### config.mk
export PLATFORM = asap7
export DESIGN_NAME = led_display_hub75_driver
export DESIGN_NICKNAME = d
export VERILOG_FILES = /design/src/rtl/led_display_pkg.sv /design/src/rtl/led_display_shift_clk_gen.sv /design/src/rtl/led_display_hub75_driver.sv
export SDC_FILE = /design/constraint.sdc
export NUM_CORES = 1
export LEC_CHECK = 0
export ABC_CLOCK_PERIOD_IN_PS = 567
export BUFFER_PORTS_ARGS = -buffer_cell BUFx2_ASAP7_75t_R
export CORE_ASPECT_RATIO = 1.25
export CORE_MARGIN = 1.5
export CORE_UTILIZATION = 40
export CORNER = WC
export CTS_CLUSTER_SIZE = 10
export DETAILED_ROUTE_END_ITERATION = 12
export GPL_TIMING_DRIVEN = 0
export HOLD_SLACK_MARGIN = 3.0
export PLACE_DENSITY_LB_ADDON = 0.08
export SLEW_MARGIN = 20
export SYNTH_ARGS = -nofsm -noshare
export SYNTH_HDL_FRONTEND = slang
export SYNTH_SLANG_ARGS = --single-unit
### constraint.sdc
# times in ps, capacitances in fF
create_clock -name clk_in -period 567 [get_ports clk_in]
set_clock_uncertainty 10 [all_clocks]
set_input_delay 113.4 -clock clk_in [delete_from_list [all_inputs] [get_ports clk_in]]
set_output_delay 113.4 -clock clk_in [all_outputs]
set_load 5 [all_outputs]
### src/rtl/led_display_pkg.sv
// -----------------------------------------------------------------------------
// led_display_pkg
//   Shared geometry and types for the HUB75 panel driver.
//   GL_NUM_COL_PIXELS : pixels per panel row (one shift per column)
//   rgb_row_t         : one display row, top and bottom halves, each with
//                       red/green/blue bit vectors indexed by column
//   GL_RGB_ROW_W      : flat width of rgb_row_t for port declarations
//   hub75_state_t     : driver FSM states
//   shift_row()       : moves every colour vector one column towards the MSB
// -----------------------------------------------------------------------------
package led_display_pkg;

    localparam int GL_NUM_COL_PIXELS = 64;

    typedef struct packed {
        logic [GL_NUM_COL_PIXELS-1:0] red;
        logic [GL_NUM_COL_PIXELS-1:0] green;
        logic [GL_NUM_COL_PIXELS-1:0] blue;
    } rgb_half_t;

    typedef struct packed {
        rgb_half_t top;
        rgb_half_t bot;
    } rgb_row_t;

    localparam int GL_RGB_ROW_W = $bits(rgb_row_t);

    typedef enum logic [2:0] {
        IDLE,
        SHIFT,
        BLANK,
        LATCH,
        SHOW
    } hub75_state_t;

    // The MSB of each vector is the column currently on the pins, so a left
    // shift presents the next lower column.
    function automatic rgb_row_t shift_row(input rgb_row_t r);
        rgb_row_t s;
        s.top.red   = r.top.red   << 1;
        s.top.green = r.top.green << 1;
        s.top.blue  = r.top.blue  << 1;
        s.bot.red   = r.bot.red   << 1;
        s.bot.green = r.bot.green << 1;
        s.bot.blue  = r.bot.blue  << 1;
        return s;
    endfunction

endpackage

### src/rtl/led_display_shift_clk_gen.sv
// -----------------------------------------------------------------------------
// led_display_shift_clk_gen
//   Generates the panel shift clock for one row of NUM_COLS columns.
//   Each column is SHIFT_CLK_DIV cycles low followed by SHIFT_CLK_DIV cycles
//   high. While enable_in is low the generator sits parked (sclk low, first
//   column), so a row always starts from a clean low phase.
//
//   clk_in      : system clock
//   reset_in    : synchronous, active-high reset
//   enable_in   : high for the whole shift phase of a row
//   sclk_out    : registered shift clock level
//   advance_out : one-cycle pulse on a falling sclk edge that has more
//                 columns after it (the data source steps to the next column)
//   done_out    : one-cycle pulse on the falling sclk edge of the last column
// -----------------------------------------------------------------------------
module led_display_shift_clk_gen #(
    parameter int SHIFT_CLK_DIV = 4,
    parameter int NUM_COLS      = 64
) (
    input  logic clk_in,
    input  logic reset_in,
    input  logic enable_in,
    output logic sclk_out,
    output logic advance_out,
    output logic done_out
);

    localparam int DIV_W = $clog2(SHIFT_CLK_DIV + 1);
    localparam int COL_W = (NUM_COLS > 1) ? $clog2(NUM_COLS) : 1;
    localparam logic [DIV_W-1:0] DIV_LAST = DIV_W'(SHIFT_CLK_DIV - 1);
    localparam logic [COL_W-1:0] COL_LAST = COL_W'(NUM_COLS - 1);

    logic [DIV_W-1:0] div_q, div_d;
    logic [COL_W-1:0] col_q, col_d;
    logic             sclk_q, sclk_d;
    logic             half_end;
    logic             fall;

    // NOTE: every signal written here gets a value before any branch, so no
    // path can leave it unassigned and infer a latch.
    always_comb begin
        half_end    = enable_in && (div_q == DIV_LAST);
        fall        = half_end && sclk_q;
        advance_out = fall && (col_q != '0);
        done_out    = fall && (col_q == '0);

        div_d  = div_q;
        sclk_d = sclk_q;
        col_d  = col_q;

        if (!enable_in) begin
            div_d  = '0;
            sclk_d = 1'b0;
            col_d  = COL_LAST;
        end else if (half_end) begin
            div_d  = '0;
            sclk_d = !sclk_q;
            // The column counter parks at 0 after the last column.
            if (advance_out) begin
                col_d = col_q - 1'b1;
            end
        end else begin
            div_d = div_q + 1'b1;
        end
    end

    // NOTE: state registers use non-blocking assignments so every flop samples
    // the pre-edge values, independent of statement order.
    always_ff @(posedge clk_in) begin
        if (reset_in) begin
            div_q  <= '0;
            sclk_q <= 1'b0;
            col_q  <= COL_LAST;
        end else begin
            div_q  <= div_d;
            sclk_q <= sclk_d;
            col_q  <= col_d;
        end
    end

    assign sclk_out = sclk_q;

endmodule

### src/rtl/led_display_hub75_driver.sv
// -----------------------------------------------------------------------------
// led_display_hub75_driver
//   Takes one row of pixels per valid/ready handshake and drives it onto a
//   HUB75 panel: shift all columns, blank, switch address, latch, then light
//   the row for the on-time. The previously latched row stays lit while the
//   next one is being shifted in.
//
//   Optional build macro LED_DISPLAY_BRIGHTNESS_EN adds brightness_in, which
//   scales the lit time to ((brightness_in + 1) * on-time) >> 4, minimum 1.
//
//   clk_in          : system clock
//   reset_in        : synchronous, active-high reset; blanks the panel
//   row_in          : rgb_row_t, column c of each vector is pixel c
//   row_valid_in    : row_in / row_address_in valid
//   row_ready_out   : driver idle and able to take a row (registered)
//   row_address_in  : panel row address for row_in
//   brightness_in   : (LED_DISPLAY_BRIGHTNESS_EN only) 0..15 lit-time scale
//   r1/g1/b1_out    : top-half colour data
//   r2/g2/b2_out    : bottom-half colour data
//   sclk_out        : panel shift clock, data sampled on its rising edge
//   latch_out       : panel latch strobe
//   oe_n_out        : panel output enable, active low
//   addr_out        : panel row address A..D
// -----------------------------------------------------------------------------
module led_display_hub75_driver
    import led_display_pkg::*;
#(
    parameter int SYS_CLK_FREQ  = 100_000_000,
    parameter int SIMULATION    = 0,
    parameter int SHIFT_CLK_DIV = 4,
    parameter int LATCH_CYCLES  = 2,
    parameter int ON_CYCLES     = 20_000
) (
    input  logic                    clk_in,
    input  logic                    reset_in,
    input  logic [GL_RGB_ROW_W-1:0] row_in,
    input  logic                    row_valid_in,
    output logic                    row_ready_out,
    input  logic [3:0]              row_address_in,
`ifdef LED_DISPLAY_BRIGHTNESS_EN
    input  logic [3:0]              brightness_in,
`endif
    output logic                    r1_out,
    output logic                    g1_out,
    output logic                    b1_out,
    output logic                    r2_out,
    output logic                    g2_out,
    output logic                    b2_out,
    output logic                    sclk_out,
    output logic                    latch_out,
    output logic                    oe_n_out,
    output logic [3:0]              addr_out
);

    localparam int          ON_LEN     = (SIMULATION != 0) ? 100 : ON_CYCLES;
    localparam logic [19:0] LATCH_LAST = 20'(LATCH_CYCLES - 1);

    if (SYS_CLK_FREQ < 1) begin : g_bad_freq
        $error("SYS_CLK_FREQ must be positive");
    end
    if (SHIFT_CLK_DIV < 1 || SHIFT_CLK_DIV > 255) begin : g_bad_div
        $error("SHIFT_CLK_DIV must be 1..255");
    end
    if (LATCH_CYCLES < 1 || LATCH_CYCLES > 15) begin : g_bad_latch
        $error("LATCH_CYCLES must be 1..15");
    end
    if (ON_LEN < 1 || ON_LEN > 1048575) begin : g_bad_on
        $error("ON_CYCLES must be 1..2^20-1");
    end

    hub75_state_t state_q, state_d;

    rgb_row_t    row_q, row_d;
    logic [3:0]  addr_cap_q, addr_cap_d;
    logic        lit_q, lit_d;
    logic [19:0] cnt_q, cnt_d;
    logic        ready_q, ready_d;
    logic        latch_q, latch_d;
    logic        oe_n_q, oe_n_d;
    logic [3:0]  addr_q, addr_d;

    logic        accept;
    logic        shift_advance;
    logic        shift_done;
    logic [19:0] show_len;

    assign accept = ready_q && row_valid_in;

    led_display_shift_clk_gen #(
        .SHIFT_CLK_DIV (SHIFT_CLK_DIV),
        .NUM_COLS      (GL_NUM_COL_PIXELS)
    ) u_shift_clk_gen (
        .clk_in      (clk_in),
        .reset_in    (reset_in),
        .enable_in   (state_q == SHIFT),
        .sclk_out    (sclk_out),
        .advance_out (shift_advance),
        .done_out    (shift_done)
    );

`ifdef LED_DISPLAY_BRIGHTNESS_EN
    logic [19:0] show_len_q, show_len_d;
    logic [19:0] scaled_len;

    always_comb begin
        // (b + 1) * ON_LEN never exceeds 16 * ON_LEN, so the shifted result
        // always fits back into 20 bits.
        scaled_len = 20'(((24'(brightness_in) + 24'd1) * 24'(ON_LEN)) >> 4);
        show_len_d = show_len_q;
        if (accept) begin
            show_len_d = (scaled_len == '0) ? 20'd1 : scaled_len;
        end
    end

    always_ff @(posedge clk_in) begin
        if (reset_in) begin
            show_len_q <= 20'(ON_LEN);
        end else begin
            show_len_q <= show_len_d;
        end
    end

    assign show_len = show_len_q;
`else
    assign show_len = 20'(ON_LEN);
`endif

    // State register.
    always_ff @(posedge clk_in) begin
        if (reset_in) begin
            state_q <= IDLE;
        end else begin
            state_q <= state_d;
        end
    end

    // Next-state logic. cnt_q restarts at 0 on entry to LATCH and SHOW.
    always_comb begin
        state_d = state_q;
        case (state_q)
            IDLE:    if (accept)                         state_d = SHIFT;
            SHIFT:   if (shift_done)                     state_d = BLANK;
            BLANK:                                       state_d = LATCH;
            LATCH:   if (cnt_q >= LATCH_LAST)            state_d = SHOW;
            SHOW:    if (cnt_q >= show_len - 20'd1)      state_d = IDLE;
            default:                                     state_d = IDLE;
        endcase
    end

    // Row data, address capture, lit flag and phase counter.
    always_comb begin
        row_d      = row_q;
        addr_cap_d = addr_cap_q;
        if (accept) begin
            row_d      = rgb_row_t'(row_in);
            addr_cap_d = row_address_in;
        end else if (shift_advance) begin
            // Steps on the falling sclk edge so data only moves while sclk is low.
            row_d = shift_row(row_q);
        end

        lit_d = lit_q || (state_d == SHOW);

        cnt_d = '0;
        if ((state_d == state_q) && (state_q == LATCH || state_q == SHOW)) begin
            cnt_d = cnt_q + 20'd1;
        end
    end

    // Output logic: panel controls are registered from the next state so they
    // switch cleanly with the state they belong to.
    always_comb begin
        ready_d = (state_d == IDLE);
        latch_d = (state_d == LATCH);
        case (state_d)
            SHOW:        oe_n_d = 1'b0;
            IDLE, SHIFT: oe_n_d = !lit_d;
            default:     oe_n_d = 1'b1;
        endcase
        // The address moves on the edge leaving BLANK: the panel was already
        // dark for the whole BLANK cycle and stays dark through LATCH.
        addr_d = (state_q == BLANK) ? addr_cap_q : addr_q;
    end

    always_ff @(posedge clk_in) begin
        if (reset_in) begin
            // NOTE: the row register is reset even though it is wide, because
            // its top column drives the colour pins directly.
            row_q      <= '0;
            addr_cap_q <= '0;
            lit_q      <= 1'b0;
            cnt_q      <= '0;
            ready_q    <= 1'b0;
            latch_q    <= 1'b0;
            oe_n_q     <= 1'b1;
            addr_q     <= '0;
        end else begin
            row_q      <= row_d;
            addr_cap_q <= addr_cap_d;
            lit_q      <= lit_d;
            cnt_q      <= cnt_d;
            ready_q    <= ready_d;
            latch_q    <= latch_d;
            oe_n_q     <= oe_n_d;
            addr_q     <= addr_d;
        end
    end

    assign row_ready_out = ready_q;
    assign latch_out     = latch_q;
    assign oe_n_out      = oe_n_q;
    assign addr_out      = addr_q;

    assign r1_out = row_q.top.red[GL_NUM_COL_PIXELS-1];
    assign g1_out = row_q.top.green[GL_NUM_COL_PIXELS-1];
    assign b1_out = row_q.top.blue[GL_NUM_COL_PIXELS-1];
    assign r2_out = row_q.bot.red[GL_NUM_COL_PIXELS-1];
    assign g2_out = row_q.bot.green[GL_NUM_COL_PIXELS-1];
    assign b2_out = row_q.bot.blue[GL_NUM_COL_PIXELS-1];

endmodule

==> results.cfg, run 1 <==
[layout]
top_library_cells_by_usage_in_the_layout_fill_and_taps_aside = BUFx2 (806), DFFHQNx1 (429), NAND2x1 (329)
mostFrequentLayoutCell = BUFx2
fin_area_um2 = 379
area_growth_syn_to_layout_pct = 16.6
layout.core_utilization = 0.471
final_layout_size_suffix_gt1_frac = 0.485
final_net_count = 3405
n_antenna_cell = 0

[worst_setup_path]
cp_data_arrival_time_ps = 639
worstRegToRegCells = 7
worst_ep_required_time_ps = 669
critical_path_peak_fanout = 10
setup.worst_path.start_class = flop
criticalPathCategory = flop to flop
worstSetupEndpointType = flop

[clocking]
worst_skew_pair.late_latency_ps = 144
cts_num_sinks = 429
tritoncts = built
postCtsSetupRepairBufs = 0
clk_pin_slew_ps = 17
tritoncts.num_buffers = 48
h_tree_levels = 2
clk_root_buffer_cell = BUFx8
cts.path.max_buffers = 3
hold_buffers = 6
post_cts_resized = 0

[worst_hold_path]
timing.hold.worst.class = input port to flop
worst_hold_path_cell_count = 3

[global_route]
grt_pass1_vias = 23600
grt_first_pass_wirelength_mm = 12.9
grt_overflow_total = 0
global_route.usage.total = 0.101
grt_start_max_net_pins = 13

[logic_synthesis]
postSynthCellCount = 2550
sequential_fraction_of_the_synthesis_area = 0.385
ys_seq_elements = 429
yosys.area.top_type = DFFHQNx1
synth.distinct_cells = 32
yosysTopAreaCellShare = 0.385
syn_area_per_cell_um2 = 0.127
synth_top_cells_by_area = DFFHQNx1 (39%), AO221x1 (9.7%), BUFx2 (8.9%), NAND2x1 (8.9%), AND5x1 (8.2%)
netlist_area_um2 = 325
synth_warnings = 1

[detailed_routing]
wl_per_cell_um = 2.62
firstDrtPassIters = 4
wl_mm = 8.69
vias = 25400
post_drt_via_cell_ratio = 7.67
drtAntennaViolNets = 0
drt_iter0_markers = 825
route.detailed.drc = 0

[place]
preCtsSetupSlack_ps = -4.50
placement.io_buffers = 404
globalplace.congestion = 0.564
dp.final_hpwl_mm = 6.46
post_dp_cell_area_um2 = 363

[timing]
whs_ps = 27.1
min_period_over_period = 0.947
slack_of_the_critical_path_ps = 30.1
finalMaxSlewViolations = 0
fin_tns_setup_ps = 0
fmaxAchievable_mhz = 1860
tightestPinTransition_ps = 152
setup_viols_final = 0
finalHoldViolCount = 0
maxSlewHeadroom = 0.525
post-route-min-period_ps = 537
rsz0062_at_grt = false

[flow_run]
maxCapViolations = 0

[die]
die_h_um = 34.9
die_w_um = 28.5
floorplan.initialDensity = 0.404
boundaryPins = 405
die_ar_um2 = 993
number_of_rows_in_the_core_area = 117
placeableCoreArea_um2 = 803

[power_and_ir_drop]
cellPowerDensity_nw_per_um2 = 4870
power.ir.vdd_worst_mv = 2.17
static-leakage-power_nw = 4850

[status]
outcome = finished, final reports clean
## layer usage
| layer | GRT usage | routed length (um) | vias up | part of all wire |
|---|---|---|---|---|
| M6 | 0 | 0 | 0 | 0 |
| M3 | 0.194 | 3940 | 1568 | 0.45 |
| M1 | - | - | 9835 | - |
| M4 | 0.0379 | 911 | 293 | 0.10 |
| M2 | 0.228 | 3360 | 13700 | 0.39 |
| M7 | 0 | 0 | - | 0 |
| M5 | 0.0356 | 474 | 2 | 0.055 |
## path summary, 6_finish.rpt
| kind | from | to | slack [ps] |
|---|---|---|---|
| max | state_q[0] | row_q[229] | 30 |
| max reg2reg | state_q[0] | row_q[229] | 30 |
| min | row_in[64] | row_q[64] | 27 |
| min reg2reg | lit_q | lit_q | 69 |
## flip-flops by register name, indices dropped and copies added, names as in the netlist
name and cells:
r1_out 1, g1_out 1, row_q 378, row_ready_out 1, cnt_q 20, b1_out 1, oe_n_out 1, lit_q 1
addr_out 4, b2_out 1, u_shift_clk_gen.col_q 6, g2_out 1, latch_out 1, u_shift_clk_gen.div_q 3, addr_cap_q 4, r2_out 1
u_shift_clk_gen.sclk_out 1, state_q 3
## cell usage after synthesis (all sizes together)
library cell	n
OA21	151
NAND3	1
NOR2	5
AND4	7
AO32	7
AND2	236
INV	250
BUF	429
OR3	12
OA211	165
OAI22	3
TIELO	1
NOR3	1
AOI21	11
OR2	11
OA31	1
OR4	5
XOR2	7
DFFHQN	429
AO221	217
OAI21	6
NAND2	329
OR5	2
AO21	17
AND3	19
AND5	228
## power by group
part           total (mW)  internal [mW]  leakage, nW  switching [mW]
Combinational       0.326          0.179         3370           0.143
Clock               0.723          0.443          334           0.280
Sequential          0.794          0.770         1140          0.0223
## metrics by stage
| step | std cells | power, mW |
|---|---|---|
| after floorplan | 2554 | 1.06 |
| after global placement | 3251 | 1.14 |
| after detailed placement | 3251 | 1.14 |
| after CTS | 3309 | 1.86 |
| after global routing | 3309 | 1.90 |
| final | 3309 | 1.84 |
## cell families (layout without fill, tap and decap cells)
kind of cell / count (synthesis) / in the layout / share of synthesized area
XOR/XNOR: 7 / 7 / 0.00346
other: 1 / 5 / 0.000135
AND/OR/NAND/NOR: 856 / 856 / 0.253
flip-flops: 429 / 429 / 0.385
buffers and inverters: 679 / 1141 / 0.139
AO/OA/AOI/OAI: 578 / 578 / 0.219
## final cells by class
type | count | area (um^2)
Tie cell | 5 | 0.219
Inverter | 250 | 10.9
Clock inverter | 2 | 0.292
Clock buffer | 50 | 15.1
Buffer | 429 | 34.0
Multi-Input combinational cell | 1441 | 155
Timing Repair Buffer | 410 | 29.9
Tap cell | 293 | 8.54
Fill cell | 4283 | 425
Sequential cell | 429 | 125
## worst max-delay path, stage by stage, from the launching register on
cell	delay (ps)
DFFHQNx1	98
INVx1	35
AND3x1	85
BUFx2	82
BUFx2	63
AND5x1	66
AO221x1	33
AND2x2	30
Note: power is estimated with default switching activity, not from simulation.
==> inputs of run 2 (changes only) <==
- GPL_TIMING_DRIVEN: 0 -> 1
- PLACE_DENSITY: default -> 0.58
- PLACE_DENSITY_LB_ADDON: 0.08 -> default
==> run 2 against run 1 <==
Count of clock-buffer cells in the layout unchanged; worst hold slack worse by 12 ps; sequential share of layout area up 2.5 points; largest power group unchanged; register-to-register slack better by 15 ps; fmax up 2.9%; critical path depth down 1; clock power down 1%.
==> results.cfg, run 2 (synthesized netlist as in run 1, its figures left out) <==
[die]
floorplan.initialDensity = 0.404
die_w_um = 28.5
die_ar_um2 = 993
number_of_rows_in_the_core_area = 117
die_h_um = 34.9
boundaryPins = 405
placeableCoreArea_um2 = 803

[clocking]
h_tree_levels = 2
worst_skew_pair.late_latency_ps = 139
cts.path.max_buffers = 3
postCtsSetupRepairBufs = 0
clk_pin_slew_ps = 17
cts_num_sinks = 429
tritoncts.num_buffers = 48
tritoncts = built
clk_root_buffer_cell = BUFx8

[detailed_routing]
route.detailed.drc = 0
drtAntennaViolNets = 0
firstDrtPassIters = 5
wl_per_cell_um = 2.67
post_drt_via_cell_ratio = 8.00
vias = 23600
wl_mm = 7.87
drt_iter0_markers = 928

[place]
dp.final_hpwl_mm = 5.21
placement.io_buffers = 404
post_dp_cell_area_um2 = 336
globalplace.congestion = 0.562

[timing]
finalHoldViolCount = 0
fmaxAchievable_mhz = 1920
fin_tns_setup_ps = 0
min_period_over_period = 0.920
rsz0062_at_grt = false
setup_viols_final = 0
post-route-min-period_ps = 522
maxSlewHeadroom = 0.337
finalMaxSlewViolations = 0
tightestPinTransition_ps = 212

[power_and_ir_drop]
power.net_switching_mw = 0.428
cellPowerDensity_nw_per_um2 = 5090
static-leakage-power_nw = 4300
clock_power_share = 0.399
share_seq_of_total_power = 0.443
power.ir.vdd_worst_mv = 2.00
power_switching_share = 0.239
power.share.combinational = 0.158
cellInternalPower_mw = 1.36

[global_route]
grt_pass1_vias = 21600
grt_first_pass_wirelength_mm = 11.9
grt_overflow_total = 0
global_route.usage.total = 0.0907
grt_start_max_net_pins = 92

[worst_setup_path]
critical_path_peak_fanout = 72
criticalPathCategory = flop to flop
worst_ep_required_time_ps = 666
worstSetupEndpointType = flop
setup.worst_path.start_class = flop
cp_data_arrival_time_ps = 621

[layout]
layout.core_utilization = 0.438
mostFrequentLayoutCell = BUFx2
final_net_count = 3047
largest_registers = row_q: 378 flops, cnt_q: 20 flops, u_shift_clk_gen.col_q: 6 flops
n_antenna_cell = 0
final_layout_size_suffix_gt1_frac = 0.416
top_library_cells_by_usage_in_the_layout_fill_and_taps_aside = BUFx2 (433), DFFHQNx1 (429), NAND2x1 (328)
largest_register_ffs = 378
area_growth_syn_to_layout_pct = 8.42
fin_area_um2 = 352
largest_register = row_q

[flow_run]
maxCapViolations = 0

[worst_hold_path]
timing.hold.worst.class = input port to flop

[status]
outcome = finished, final reports clean
## run 2: changes by cell type in the layout (fill, tap and decap cells not counted)
cell,change
NAND2x1,-1
INVx4,+1
BUFx3,-3
NAND2x2,+1
INVx1,-1
BUFx12f,-11
BUFx2,-373
BUFx6f,+18
INVx8,-2
BUFx5,+11
## run 2: path summary, 6_finish.rpt
path,start,endpoint,slack (ps),cells after the start
hold reg to reg,lit_q,lit_q,73,1
hold / removal,row_address_in[3],addr_cap_q[3],15,2
setup reg to reg,u_shift_clk_gen.col_q[1],row_q[62],45,6
setup / recovery,u_shift_clk_gen.col_q[1],row_q[62],45,6
## run 2: final cells by class
cell class,count,area (um^2)
well taps,293,8.54
tie cells,5,0.219
multi-input cells,1441,155
flip-flops and latches,429,125
inverters,250,11.0
repair buffers,481,37.5
clock buffers,50,15.1
fillers,4002,451
## run 2: power by group through the flow
stage	logic (mW)	clock network, mW	registers (mW)
after floorplan	0.253	0	0.810
after global placement	0.281	0	0.812
after detailed placement	0.282	0	0.812
after CTS	0.284	0.725	0.794
after global routing	0.299	0.751	0.796
final	0.283	0.714	0.794
## run 2: layer usage
metal	vias up	wire [um]	GRT usage
M2	12600	3050	0.216
M5	0	371	0.0286
M3	1661	3510	0.168
M1	9117	-	-
M6	0	0	0
M4	267	937	0.0340
M7	-	0	0
## run 2: critical path, cell delays in order (launching register included)
cell and delay, ps:
DFFHQNx1 98, AND5x2 73, AND2x4 37, OA31x2 50, BUFx5 87, AO221x1 75, AND2x2 31
## run 2: repair_timing
action,CTS,global route
hold buffers,6,0
resized for setup,0,0
hold endpoints to repair,6,0
## run 2: per-stage QoR
| stage | setup WS [ps] | instances | hold WS (ps) | total power [mW] |
|---|---|---|---|---|
| floorplan | 101 | 2554 | 66.7 | 1.06 |
| global placement | 71.5 | 2893 | 69.0 | 1.09 |
| detailed placement | 70.1 | 2893 | 73.1 | 1.09 |
| CTS | 56.1 | 2949 | 5.30 | 1.80 |
| global route | 26.7 | 2949 | 3.95 | 1.85 |
| finish | 45.2 | 2949 | 15.3 | 1.79 |
==> inputs of run 3 (changes only) <==
- ABC_CLOCK_PERIOD_IN_PS: 567 -> 430
- PLACE_DENSITY: 0.58 -> 0.61
- RECOVER_POWER: default -> 100
- clock period: 567 -> 430 ps (I/O delays scaled with it)
==> run 3 against run 2 <==
The run now ends with setup timing unresolved; critical path depth increased by 2; cell count increased by 12%; die area unchanged; register-to-register slack got worse by 67 ps; clock power increased by 32%; design area increased by 11%; critical endpoint is now row_q[289]; highest routed layer unchanged.
==> results.cfg, run 3 (synthesized netlist as in run 1, its figures left out) <==
[status]
outcome = finished, violations left
failing_checks = setup timing

[worst_setup_path]
setup.worst_path.start_class = flop
criticalPathCategory = flop to flop
cp_data_arrival_time_ps = 563
worstSetupEndpointType = flop
critical_path_peak_fanout = 23
worst_ep_required_time_ps = 541

[layout]
area_taken_by_flip_flops_and_latches_um2 = 125
top_library_cells_by_usage_in_the_layout_fill_and_taps_aside = BUFx2 (698), DFFHQNx1 (429), NAND2x1 (328)
fill_cells = 3799
largest_registers = row_q: 378 flops, cnt_q: 20 flops, u_shift_clk_gen.col_q: 6 flops
largest_register = row_q
area_growth_syn_to_layout_pct = 20.2
final_layout_size_suffix_gt1_frac = 0.493
stdcell_count = 3294
final_net_count = 3392
n_antenna_cell = 0
largest_register_ffs = 378
mostFrequentLayoutCell = BUFx2
multi_input_area_um2 = 159
fin_area_um2 = 390

[power_and_ir_drop]
cellPowerDensity_nw_per_um2 = 6220
clock_power_share = 0.388
power.share.combinational = 0.180
fin_total_pwr_mw = 2.43
share_seq_of_total_power = 0.432
static-leakage-power_nw = 5020
cellInternalPower_mw = 1.84
power.net_switching_mw = 0.581
power_switching_share = 0.239
power.ir.vdd_worst_mv = 2.77

[clocking]
cts_num_sinks = 429
h_tree_levels = 2
tritoncts.num_buffers = 48
clk_root_buffer_cell = BUFx8
worst_skew_pair.late_latency_ps = 139
tritoncts = built
clk_pin_slew_ps = 16
cts.path.max_buffers = 3

[detailed_routing]
drtAntennaViolNets = 0
wl_mm = 8.16
wl_per_cell_um = 2.48
vias = 25300
post_drt_via_cell_ratio = 7.67
routed_m2_length_mm = 3.17
route.detailed.drc = 0
firstDrtPassIters = 5
drt_iter0_markers = 1054
route.m4.wl_um = 876
m3RoutedLength_mm = 3.75

[place]
dp.final_hpwl_mm = 5.60
post_dp_cell_area_um2 = 353
placement.io_buffers = 404
dpl.cell_count = 3004
globalplace.congestion = 0.568

[timing]
fmaxAchievable_mhz = 2210
tightestPinTransition_ps = 162
min_period_over_period = 1.05
finalMaxSlewViolations = 0
setup_viols_final = 365
slack_of_the_critical_path_ps = -22.0
finalHoldViolCount = 0
rsz0062_at_grt = true
maxSlewHeadroom = 0.494
post-route-min-period_ps = 452

[die]
number_of_rows_in_the_core_area = 117
floorplan.initialDensity = 0.404
boundaryPins = 405
die_w_um = 28.5
placeableCoreArea_um2 = 803
die_ar_um2 = 993
die_h_um = 34.9

[worst_hold_path]
timing.hold.worst.class = input port to flop

[flow_run]
maxCapViolations = 0

[global_route]
grt_first_pass_wirelength_mm = 12.3
grt-busiest-layer = M2
m3_usage = 0.179
grt_start_max_net_pins = 65
global_route.usage.m4 = 0.0312
grt_overflow_total = 0
grt_pass1_vias = 23300
global_route.usage.total = 0.0939
grt_util_m2 = 0.223
## run 3: cell types whose count changed in the layout (fill, tap and decap cells not counted)
cell     previous run  this run
BUFx6f             24        58
BUFx2             433       698
AND5x1            227       202
INVx2               1         2
AND3x2              0         1
AND3x4              0         1
BUFx4f              0         5
BUFx5              11        12
AND5x2              1        26
AND3x1             19        17
INVx1             248       247
BUFx10              0         5
BUFx12f             0        26
BUFx3              14        23
## run 3: cell type report
| cell class | count | share of cell area |
|---|---|---|
| multi-input combinational | 1441 | 0.408 |
| sequential | 429 | 0.321 |
| timing repair buffer | 826 | 0.182 |
| clock buffer | 50 | 0.0386 |
| inverter | 250 | 0.0282 |
| tap | 293 | 0.0219 |
| tie | 5 | 0.000561 |
## run 3: per-stage QoR
step	hold slack [ps]	worst slack, ps	setup TNS (ps)	utilization
after floorplan	66.7	-35.8	-9376	-
after global placement	69.0	-25.5	-4629	0.439
after global routing	3.28	-30.1	-8548	0.486
after detailed placement	70.1	-30.2	-6762	0.439
final	12.4	-22.0	-4694	0.486
after CTS	3.07	-17.6	-4470	0.481
## run 3: layer usage
| metal | vias to the layer above | part of all wire |
|---|---|---|
| M1 | 9807 | - |
| M2 | 13400 | 0.39 |
| M3 | 1768 | 0.46 |
| M4 | 275 | 0.11 |
| M6 | 0 | 0 |
| M7 | - | 0 |
| M5 | 0 | 0.044 |
## run 3: critical path: stages (launching register included)
cell and delay (ps):
DFFHQNx1 83, AND5x2 71, AND2x4 35, OA31x2 43
BUFx6f 32, BUFx12f 33, BUFx12f 41, NAND2x1 15
OA211x2 54
## run 3: what timing repair did
item,CTS,global route
pin swaps,0,0
hold endpoints to repair,209,14
setup buffers,3,0
hold buffers,218,14
setup endpoints to repair,379,397
resized for setup,52,35
gates cloned,3,2
## run 3: power groups by stage
stage | clock [mW] | combinational (mW) | sequential [mW]
4_1_cts | 0.956 | 0.430 | 1.05
3_3_place_gp | 0 | 0.389 | 1.07
6_report | 0.941 | 0.437 | 1.05
3_5_place_dp | 0 | 0.392 | 1.07
2_1_floorplan | 0 | 0.360 | 1.07
5_1_grt | 0.989 | 0.459 | 1.05
## run 3: final timing paths
kind / endpoint / slack [ps] / from / cells past startpoint
worst min-delay path: row_q[68] / 12 / row_in[68] / 3
worst max register to register: row_q[289] / -22 / u_shift_clk_gen.col_q[3] / 8
worst max-delay path: row_q[289] / -22 / u_shift_clk_gen.col_q[3] / 8
worst min register to register: lit_q / 70 / lit_q / 1
